==> config.mk <==
export PLATFORM = ihp-sg13g2
export DESIGN_NAME = cmd_frame_rcv
export DESIGN_NICKNAME = d
export VERILOG_FILES = /design/src/rtl/cmd_frame_rcv_pkg.sv /design/src/rtl/cmd_frame_rcv_uart.sv /design/src/rtl/cmd_frame_rcv.sv
export SDC_FILE = /design/constraint.sdc
export NUM_CORES = 1
export LEC_CHECK = 0
export BUFFER_PORTS_ARGS = -buffer_cell sg13g2_buf_2
export CAP_MARGIN = 10
export CORE_MARGIN = 30
export CORE_UTILIZATION = 50
export DETAILED_ROUTE_END_ITERATION = 10
export PLACE_DENSITY = 0.77
export SETUP_SLACK_MARGIN = 0.05
export SLEW_MARGIN = 20
export SYNTH_ARGS = -nofsm -noshare
export SYNTH_HDL_FRONTEND = slang
export SYNTH_HIERARCHICAL = 1
export SYNTH_SLANG_ARGS = --single-unit
==> constraint.sdc <==
create_clock -name clk -period 1.4 [get_ports clk]
set_input_delay 0.07 -clock clk [delete_from_list [all_inputs] [get_ports clk]]
set_output_delay 0.07 -clock clk [all_outputs]
set_load 0.03 [all_outputs]
==> src/rtl/cmd_frame_rcv_pkg.sv <==
// Shared definitions for the three-byte command link: FSM encodings and
// the field layout of the assembled command word.
package cmd_frame_rcv_pkg;

  typedef enum logic [1:0] {IDLE = 2'd0, MID = 2'd1, LOW = 2'd2} rx_state_e;
  typedef enum logic {TIDLE = 1'b0, TBUSY = 1'b1} tx_state_e;

  localparam int FRAME_BYTES = 3;
  localparam int CMD_W       = 8 * FRAME_BYTES;

  localparam int OPC_MSB = 23;
  localparam int OPC_LSB = 16;
  localparam int DHI_MSB = 15;
  localparam int DHI_LSB = 8;
  localparam int DLO_MSB = 7;
  localparam int DLO_LSB = 0;

endpackage

==> src/rtl/cmd_frame_rcv_uart.sv <==
// 8N1 UART transceiver. rx_rdy_o holds until clr_rx_rdy_i; tx_done_o is a
// single-cycle pulse once the stop bit has been fully driven.
module cmd_frame_rcv_uart #(
  parameter int BAUD_DIV = 434
) (
  input  logic       clk,
  input  logic       rst_n,
  input  logic       rx_i,
  output logic       tx_o,
  output logic [7:0] rx_data_o,
  output logic       rx_rdy_o,
  input  logic       clr_rx_rdy_i,
  input  logic       trmt_i,
  input  logic [7:0] tx_data_i,
  output logic       tx_done_o
);

  localparam int BW = $clog2(BAUD_DIV);

  logic          rx_s1_q, rx_s2_q, rx_busy_q, rx_rdy_q;
  logic [3:0]    rx_bit_q;
  logic [BW-1:0] rx_baud_q;
  logic [7:0]    rx_shift_q, rx_data_q;

  // First countdown lands mid start bit; every later one lands mid bit.
  always_ff @(posedge clk or negedge rst_n) begin
    if (!rst_n) begin
      rx_s1_q    <= 1'b1;
      rx_s2_q    <= 1'b1;
      rx_busy_q  <= 1'b0;
      rx_rdy_q   <= 1'b0;
      rx_bit_q   <= '0;
      rx_baud_q  <= '0;
      rx_shift_q <= '0;
      rx_data_q  <= '0;
    end else begin
      rx_s1_q <= rx_i;
      rx_s2_q <= rx_s1_q;
      if (clr_rx_rdy_i) rx_rdy_q <= 1'b0;
      if (!rx_busy_q) begin
        if (!rx_s2_q) begin
          rx_busy_q <= 1'b1;
          rx_bit_q  <= '0;
          rx_baud_q <= BW'(BAUD_DIV / 2 - 1);
        end
      end else if (rx_baud_q != '0) begin
        rx_baud_q <= rx_baud_q - BW'(1);
      end else begin
        rx_baud_q <= BW'(BAUD_DIV - 1);
        rx_bit_q  <= rx_bit_q + 4'd1;
        if (rx_bit_q == 4'd0) begin
          if (rx_s2_q) rx_busy_q <= 1'b0;
        end else if (rx_bit_q < 4'd9) begin
          rx_shift_q <= {rx_s2_q, rx_shift_q[7:1]};
        end else begin
          rx_busy_q <= 1'b0;
          if (rx_s2_q) begin
            rx_data_q <= rx_shift_q;
            rx_rdy_q  <= 1'b1;
          end
        end
      end
    end
  end

  assign rx_data_o = rx_data_q;
  assign rx_rdy_o  = rx_rdy_q;

  logic          tx_q, tx_busy_q, tx_done_q;
  logic [3:0]    tx_bit_q;
  logic [BW-1:0] tx_baud_q;
  logic [8:0]    tx_shift_q;

  always_ff @(posedge clk or negedge rst_n) begin
    if (!rst_n) begin
      tx_q       <= 1'b1;
      tx_busy_q  <= 1'b0;
      tx_done_q  <= 1'b0;
      tx_bit_q   <= '0;
      tx_baud_q  <= '0;
      tx_shift_q <= '1;
    end else begin
      tx_done_q <= 1'b0;
      if (!tx_busy_q) begin
        if (trmt_i) begin
          tx_q       <= 1'b0;
          tx_busy_q  <= 1'b1;
          tx_bit_q   <= '0;
          tx_baud_q  <= BW'(BAUD_DIV - 1);
          tx_shift_q <= {1'b1, tx_data_i};
        end
      end else if (tx_baud_q != '0) begin
        tx_baud_q <= tx_baud_q - BW'(1);
      end else begin
        tx_baud_q <= BW'(BAUD_DIV - 1);
        if (tx_bit_q == 4'd9) begin
          tx_busy_q <= 1'b0;
          tx_done_q <= 1'b1;
        end else begin
          tx_q       <= tx_shift_q[0];
          tx_shift_q <= {1'b1, tx_shift_q[8:1]};
          tx_bit_q   <= tx_bit_q + 4'd1;
        end
      end
    end
  end

  assign tx_o      = tx_q;
  assign tx_done_o = tx_done_q;

endmodule

==> src/rtl/cmd_frame_rcv.sv <==
// Command-link receive endpoint: assembles opcode/data-hi/data-lo bytes into
// cmd with a ready/clear handshake, and returns one response byte on TX.
module cmd_frame_rcv
  import cmd_frame_rcv_pkg::*;
#(
  parameter int TIMEOUT_CYC = 1_000_000,
  parameter int BAUD_DIV    = 434
) (
  input  logic             clk,
  input  logic             rst_n,
  input  logic             RX,
  output logic             TX,
  output logic [CMD_W-1:0] cmd,
  output logic             cmd_rdy,
  input  logic             clr_cmd_rdy,
  output logic             overrun,
  input  logic [7:0]       resp,
  input  logic             send_resp,
  output logic             resp_sent
);

  localparam int CW = $clog2(TIMEOUT_CYC);

  logic [7:0] rx_data;
  logic       rx_rdy, trmt, tx_done;

  cmd_frame_rcv_uart #(.BAUD_DIV(BAUD_DIV)) u_uart (
    .clk          (clk),
    .rst_n        (rst_n),
    .rx_i         (RX),
    .tx_o         (TX),
    .rx_data_o    (rx_data),
    .rx_rdy_o     (rx_rdy),
    .clr_rx_rdy_i (rx_rdy),
    .trmt_i       (trmt),
    .tx_data_i    (resp),
    .tx_done_o    (tx_done)
  );

  rx_state_e        rx_st_q;
  logic [7:0]       hi_byte_q, mid_byte_q;
  logic [CW-1:0]    tmo_cnt_q;
  logic [CMD_W-1:0] cmd_q;
  logic             cmd_rdy_q, overrun_q;
  logic             tmo_hit, frame_done;

  assign tmo_hit    = (rx_st_q != IDLE) && (tmo_cnt_q == CW'(TIMEOUT_CYC - 1));
  assign frame_done = rx_rdy && (rx_st_q == LOW) && !tmo_hit;

  // A byte landing on the timeout cycle restarts the frame as its opcode.
  always_ff @(posedge clk or negedge rst_n) begin
    if (!rst_n) begin
      rx_st_q    <= IDLE;
      hi_byte_q  <= '0;
      mid_byte_q <= '0;
      tmo_cnt_q  <= '0;
      cmd_q      <= '0;
      cmd_rdy_q  <= 1'b0;
      overrun_q  <= 1'b0;
    end else begin
      if (rx_rdy) begin
        tmo_cnt_q <= '0;
        if (rx_st_q == IDLE || tmo_hit) begin
          hi_byte_q <= rx_data;
          rx_st_q   <= MID;
        end else if (rx_st_q == MID) begin
          mid_byte_q <= rx_data;
          rx_st_q    <= LOW;
        end else begin
          cmd_q[OPC_MSB:OPC_LSB] <= hi_byte_q;
          cmd_q[DHI_MSB:DHI_LSB] <= mid_byte_q;
          cmd_q[DLO_MSB:DLO_LSB] <= rx_data;
          rx_st_q                <= IDLE;
        end
      end else if (tmo_hit) begin
        rx_st_q   <= IDLE;
        tmo_cnt_q <= '0;
      end else if (rx_st_q != IDLE) begin
        tmo_cnt_q <= tmo_cnt_q + CW'(1);
      end

      if (frame_done) begin
        cmd_rdy_q <= 1'b1;
        overrun_q <= !clr_cmd_rdy && (overrun_q || cmd_rdy_q);
      end else if (clr_cmd_rdy) begin
        cmd_rdy_q <= 1'b0;
        overrun_q <= 1'b0;
      end
    end
  end

  tx_state_e tx_st_q;
  logic      resp_sent_q;

  assign trmt = (tx_st_q == TIDLE) && send_resp;

  always_ff @(posedge clk or negedge rst_n) begin
    if (!rst_n) begin
      tx_st_q     <= TIDLE;
      resp_sent_q <= 1'b0;
    end else if (tx_st_q == TIDLE) begin
      if (send_resp) begin
        tx_st_q     <= TBUSY;
        resp_sent_q <= 1'b0;
      end
    end else if (tx_done) begin
      tx_st_q     <= TIDLE;
      resp_sent_q <= 1'b1;
    end
  end

  assign cmd       = cmd_q;
  assign cmd_rdy   = cmd_rdy_q;
  assign overrun   = overrun_q;
  assign resp_sent = resp_sent_q;

endmodule

==> metrics.csv, run 1 <==
stage,metric,value,unit
floorplan,die height,202.1,um
power,Flop pwr share,0.499,
timing,final clock period utilization by the worst path,0.9054,
layout,share of layout cells above drive strength 1,0.1932,
drt,Starting DRT DRC Count,178,
floorplan,chip width,202.1,um
power,PwrDens,876.3,nW/um^2
timing,Final Setup Violations,0,
power,peak supply drop,9684,uV
place,Post-Place Setup Slack,0.03876,ns
floorplan,initial core utilization,0.5098,
drt,WL Metal4,164,um
timing,f_max,0.7890,GHz
cts,CTS tree,built,
synthesis,area share of the largest cell type after synthesis,0.5969,
layout,fill cell count,883,
synthesis,synthesized area per cell,21.08,sq um
setup_path,Max stage delay on crit path,0.19,ns
power,switching pwr,0.001939,W
grt,Tot GR Track Use,0.05279,
cts,clock buffer count from CTS,49,
cts,Worst-path clk slew,0.03,ns
place,DP HPWL,10990,um
cts,clock sinks,123,
synthesis,"top cells by area, synth","dfrbpq_1, mux2_1, o21ai_1",
setup_path,CP Max Fanout,6,
synthesis,synthesized instance count,479,
timing,Setup TNS Final,0,ns
drt,DRT antenna net count,0,
power,Lkg Pwr,575.4,nW
layout,nets@finish,631,
setup_path,Slowest cell on crit path,dfrbpq_2,
floorplan,area of the core,19800,sq um
drt,DR WL/cell,25.40,um
drt,DR top layer,Metal4,
cts,worst skew pair latency,0.36,ns
grt,vias in the first global route,4075,
grt,largest net degree at the start of global routing,17,
power,Logic pwr share,0.066,
setup_path,Worst Setup End Kind,flop,
drt,DR WL Metal3,6636,um
power,switch share,0.1789,
drt,drt total wl,15780,um
timing,final hold vios,0,
timing,clk_skew,0.008383,ns
cts,CTS max path bufs,3,
floorplan,Placement Rows,37,
drt,DRT Metal2 WL,8974,um
synthesis,"Seq/Total Area, Yosys",0.5969,
setup_path,CP required,1.61,ns
timing,RSZ-0062 raised after global routing,false,
setup_path,CP arrival,1.48,ns
synthesis,Unique masters post-synth,34,
grt,initial antenna violation count,0,
synthesis,syn_nets,492,
synthesis,Post-synth top cells,"dfrbpq_1, mux2_1, nor2_1, o21ai_1, nand3_1",
timing,worst-margin pin slew,0.2973,ns
drt,Via density,6.343,
timing,post-layout minimum cycle time,1.267,ns
floorplan,io pins,41,
timing,pins over their slew limit,0,
grt,total grt overflow,0,
setup_path,CP cell instances,"nand4_1, buf_2, buf_1, nor4_2, buf_2, and2_1, nand3_1, a221oi_1",
cts,Root Driver,buf_8,
setup_path,CP Class,flop to flop,
job,MaxCap Viol Count,0,
setup_path,worst r2r src,tmo_cnt_q[3],
timing,max-fanout violation count,1,
synthesis,post-synthesis register bit count,123,
floorplan,tap cells,0,
grt,first-pass GRT wire length,26110,um
timing,Final Worst Setup Slack,0.1325,ns
setup_path,Startpoint Class,flop,
power,Clock power frac,0.435,
drt,DRC errors left,0,
synthesis,Yosys top cell by area,dfrbpq_1,
worst_hold_path,Min-Delay Path Class,input port to asynchronous set/reset pin,
synthesis,Yosys warnings,4,
timing,max_slew headroom,0.8814,
synthesis,ys flop type,dfrbpq_1,
synthesis,Mapped Area,10100,sq um
cts,H-tree Lvls,5,
floorplan,Die ar.,40840,sq um
drt,Vias,3939,
place,# port buffers,40,
drt,drt first pass iters,4,
synthesis,most frequent cell after synthesis,dfrbpq_1,
layout,Antenna diodes,0,
status,violated checks,max-fanout violations,
setup_path,cell mode on critical path,buf_2,
setup_path,Worst setup startpoint,tmo_cnt_q[3],
status,status,"finished, violations left",
layout,Area Growth Syn to Fin,22.50,%
power,Int Pwr,0.008898,W
place,Placer Congestion,0.4928,
worst max-delay path, delay by kind of cell, from the launching register on:
| family | cells | cell delay [ns] |
|---|---|---|
| DFF | 1 | 0.19 |
| buffers and inverters | 3 | 0.33 |
| and+or+nand+nor | 4 | 0.43 |
| AOI/OAI and AO/OA | 1 | 0.17 |
final cells by class:
class	instances	area [sq um]	share of cell area
Clock buffer	49	1504	0.1216
Clock inverter	5	27.22	0.002201
Inverter	25	136.1	0.01100
Multi-Input combinational cell	311	3685	0.2980
Sequential cell	123	6033	0.4878
Timing Repair Buffer	108	981.6	0.07937
power by group through the flow:
stage                     logic (W)  clock network (W)  registers (W)
after floorplan            0.000518                  0        0.00536
after global placement     0.000637                  0        0.00541
after detailed placement   0.000680                  0        0.00544
after CTS                  0.000709            0.00475        0.00540
after global routing       0.000799            0.00493        0.00543
final                      0.000712            0.00472        0.00541
timing repair:
item	in CTS	in global routing
setup buffers	2	6
pin swaps	1	7
endpoints found under the setup margin	2	55
endpoints found under the hold margin	13	0
hold buffers	11	0
gates resized for setup	1	9
kinds of logic after synthesis:
logic type,share of synthesized area
and+or+nand+nor,0.1368
muxes,0.1215
DFF,0.5969
AOI/OAI and AO/OA,0.06110
xor gates and xnor gates,0.04457
buffers and inverters,0.03918
worst paths after layout:
| path | to | slack [ns] | depth (start not counted) |
|---|---|---|---|
| worst min-delay path | hi_byte_q[5] | 0.06 | 2 |
| min in group clk | u_uart/rx_s1_q | 0.17 | 3 |
| worst max register to register | tmo_cnt_q[12] | 0.13 | 8 |
| max in group asynchronous | tmo_cnt_q[13] | 0.93 | 3 |
| worst min register to register | u_uart/rx_s2_q | 0.19 | 0 |
| worst max-delay path | tmo_cnt_q[12] | 0.13 | 8 |
cells in the final DEF (no fill, tap or decap), types with 4 or more instances in the layout:
cell type and instances:
a21o_1 5, a21oi_1 18, and2_1 5, buf_1 46
buf_16 16, buf_2 50, buf_8 33, dfrbpq_1 119
dfrbpq_2 4, dlygate4sd3_1 11, inv_1 30, mux2_1 61
mux2_2 6, nand2_1 22, nand2b_1 6, nand3_1 27
nand4_1 9, nor2_1 33, nor2b_1 10, nor3_1 15
nor4_1 5, nor4_2 4, o21ai_1 33, xnor2_1 19
xor2_1 12
sequential cells by signal (all words and copies together), names as in the netlist, 2 cells and up:
name,count
tmo_cnt_q,20
u_uart/tx_shift_q,8
u_uart/tx_bit_q,4
u_uart/tx_baud_q,9
rx_st_q,2
u_uart/rx_bit_q,4
cmd,24
hi_byte_q,8
u_uart/rx_shift_q,8
u_uart/rx_data_o,8
u_uart/rx_baud_q,9
mid_byte_q,8
through the flow:
stage	hold slack [ns]	util	instance area, sq um	std cells	total power [W]
after floorplan	0.1208	-	10100	479	0.005877
after global placement	0.1809	0.5333	10560	548	0.006047
after detailed placement	0.1813	0.5333	10560	548	0.006116
after CTS	0.06903	0.6206	12290	615	0.01086
after global routing	0.06798	0.6245	12370	621	0.01117
final	0.06234	0.6245	12370	621	0.01084
metal layers:
metal / vias to the layer above / global-route usage
Metal1: 2061 / -
Metal2: 1832 / 0.1347
Metal3: 46 / 0.08142
Metal4: 0 / 0.0008488
Metal5: - / 0
No activity file was read; power rests on OpenSTA's default activity.
==> run 2: changes to the inputs <==
BUFFER_PORTS_ARGS = -buffer_cell sg13g2_buf_4   (was -buffer_cell sg13g2_buf_2)
GPL_TIMING_DRIVEN = 0   (was not set)
==> run 2 against run 1 <==
  * The run still ends with max-fanout violations unresolved
  * Global-route usage is 0.47 points higher
  * Wire length is 14% higher
  * Fmax is 1.3% lower
  * Largest cell class unchanged
  * Largest power group unchanged
  * Highest routed layer unchanged
==> metrics.csv, run 2 (synthesized netlist as in run 1, its figures left out) <==
stage,metric,value,unit,change
timing,max-fanout violation count,1,,unchanged
layout,Antenna diodes,0,,unchanged
grt,Tot GR Track Use,0.05753,,+0.004744
grt,largest net degree at the start of global routing,17,,unchanged
cts,CTS tree,built,,
cts,worst skew pair latency,0.36,ns,about the same
floorplan,area of the core,19800,sq um,unchanged
drt,Vias,4124,,+4.7%
drt,DRC errors left,0,,unchanged
drt,drt total wl,17990,um,+14%
timing,worst-margin pin slew,0.3273,ns,+0.03002 ns
grt,GR peak layer,Metal2,,
drt,DRT antenna net count,0,,unchanged
grt,grt Metal3 use,0.08300,,+0.001577
grt,initial antenna violation count,0,,unchanged
cts,CTS max path bufs,3,,unchanged
timing,final clock period utilization by the worst path,0.9177,,+0.01236
timing,Final Setup Violations,0,,unchanged
timing,pins over their slew limit,0,,unchanged
drt,DRT Metal2 WL,10340,um,+15%
cts,H-tree Lvls,5,,unchanged
floorplan,Placement Rows,37,,unchanged
drt,DR WL/cell,27.80,um,+9.4%
drt,DR WL Metal3,7041,um,+6.1%
drt,drt first pass iters,4,,unchanged
layout,most frequent cells in the layout,"dfrbpq_1, mux2_1, buf_1, buf_4, buf_8",,
cts,clock sinks,123,,unchanged
place,# port buffers,40,,unchanged
cts,Worst-path clk slew,0.02,ns,about the same
timing,hold slack,0.1854,ns,+0.1231 ns
floorplan,io pins,41,,unchanged
layout,final core utilization,0.6590,,+0.03454
layout,share of layout cells above drive strength 1,0.2241,,+0.03087
worst_hold_path,Min-Delay Path Class,input port to asynchronous set/reset pin,,
layout,"most common cell after layout, fill and taps aside",dfrbpq_1,,
grt,vias in the first global route,4162,,+2.1%
timing,max_slew headroom,0.8695,,-0.01197
drt,Via density,6.374,,+0.49%
floorplan,die height,202.1,um,unchanged
place,DP HPWL,11900,um,+8.2%
setup_path,Worst Setup End Kind,flop,,
status,violated checks,max-fanout violations,,
power,Lkg Pwr,546.4,nW,-5.0%
floorplan,initial core utilization,0.5098,,unchanged
cts,Root Driver,buf_8,,
grt,GR Layer Usage Metal2,0.1537,,+0.01899
layout,nets@finish,657,,+4.1%
layout,Largest register FFs,24,,unchanged
drt,WL Metal4,606,um,+270%
floorplan,Die ar.,40840,sq um,unchanged
power,peak supply drop,10290,uV,+6.3%
layout,Area Growth Syn to Fin,29.28,%,
setup_path,Startpoint Class,flop,,
job,MaxCap Viol Count,0,,unchanged
setup_path,CP required,1.61,ns,about the same
power,PwrDens,832.4,nW/um^2,-5.0%
setup_path,Reg2Reg Setup Slack,0.12,ns,-0.02 ns
grt,total grt overflow,0,,unchanged
timing,post-layout minimum cycle time,1.285,ns,+0.01730 ns
setup_path,CP Max Fanout,5,,-1
floorplan,tap cells,0,,unchanged
place,Placer Congestion,0.4917,,-0.22%
timing,final hold vios,0,,unchanged
timing,Setup TNS Final,0,ns,unchanged
grt,grt Metal4 use,0.001379,,+0.0005305
status,status,"finished, violations left",,
timing,RSZ-0062 raised after global routing,true,,
timing,clk_skew,0.007474,ns,-0.0009085 ns
timing,f_max,0.7783,GHz,-1.3%
drt,Starting DRT DRC Count,254,,+43%
timing,Final Worst Setup Slack,0.1152,ns,-0.01730 ns
grt,first-pass GRT wire length,27990,um,+7.2%
setup_path,CP arrival,1.50,ns,+0.02 ns
floorplan,chip width,202.1,um,unchanged
setup_path,CP Class,flop to flop,,
cts,clock buffer count from CTS,49,,unchanged
place,Post-Place Setup Slack,-0.2891,ns,-0.3279 ns
==> run 2: cell types whose count changed in the layout (fill, tap and decap cells not counted), moves of 2 or more <==
cell      previous run  this run
buf_8               33        41
buf_1               46        59
nor2_2               0         4
dfrbpq_2             4         7
nor4_2               4         6
nor3_1              15        13
nor2_1              33        29
nor3_2               1         3
dfrbpq_1           119       116
buf_4                1        42
buf_2               50        12
buf_16              16        18
nor4_1               5         3
==> run 2: worst paths after layout <==
kind / from / endpoint / cells after the start
max: tmo_cnt_q[0] / tmo_cnt_q[12] / 8
min: rst_n / u_uart/rx_shift_q[3] / 3
max reg2reg: tmo_cnt_q[0] / tmo_cnt_q[12] / 8
min reg2reg: u_uart/rx_s1_q / u_uart/rx_s2_q / 0
max in group asynchronous: rst_n / u_uart/tx_bit_q[3] / 6
min in group clk: u_uart/rx_s1_q / u_uart/rx_s2_q / 0
==> run 2: repair_timing <==
| item | CTS | global route |
|---|---|---|
| endpoints found under the hold margin | 13 | 0 |
| resized for setup | 17 | 22 |
| endpoints found under the setup margin | 67 | 51 |
| pin swaps | 5 | 11 |
| hold buffers | 11 | 0 |
| setup buffers | 7 | 19 |
==> run 2: layer usage <==
layer | vias to the layer above | part of all wire
Metal1 | 2107 | -
Metal2 | 1912 | 0.57
Metal3 | 105 | 0.39
Metal4 | 0 | 0.034
Metal5 | - | 0
==> run 2: cell type report <==
class,instances,area (sq um)
plain buffers,20,261.3
clock buffers,49,1504
clock inverters,5,27.22
fillers,849,6753
inverters,25,136.1
multi-input cells,311,3739
flip-flops and latches,123,6038
repair buffers,114,1344
==> run 2: report_power, final <==
part	total (W)	internal (W)	switching (W)
sequential	0.00540	0.00517	0.000234
clock	0.00471	0.00339	0.00132
combinational	0.000757	0.000363	0.000394
==> run 2: stage by stage <==
step                      cell area (sq um)  total power, W  std cells
after floorplan                       10100        0.005877        479
after global placement                10680        0.006042        519
after detailed placement              10940        0.006128        556
after CTS                             12800         0.01088        628
after global routing                  13050         0.01117        647
final                                 13050         0.01086        647
==> run 2: worst max-delay path, cell delays in order, from the launching register on <==
cell	delay, ns
dfrbpq_2	0.19
nand4_1	0.11
buf_2	0.11
buf_2	0.09
nor4_2	0.14
buf_2	0.14
and2_1	0.11
nand3_1	0.09
a221oi_1	0.17
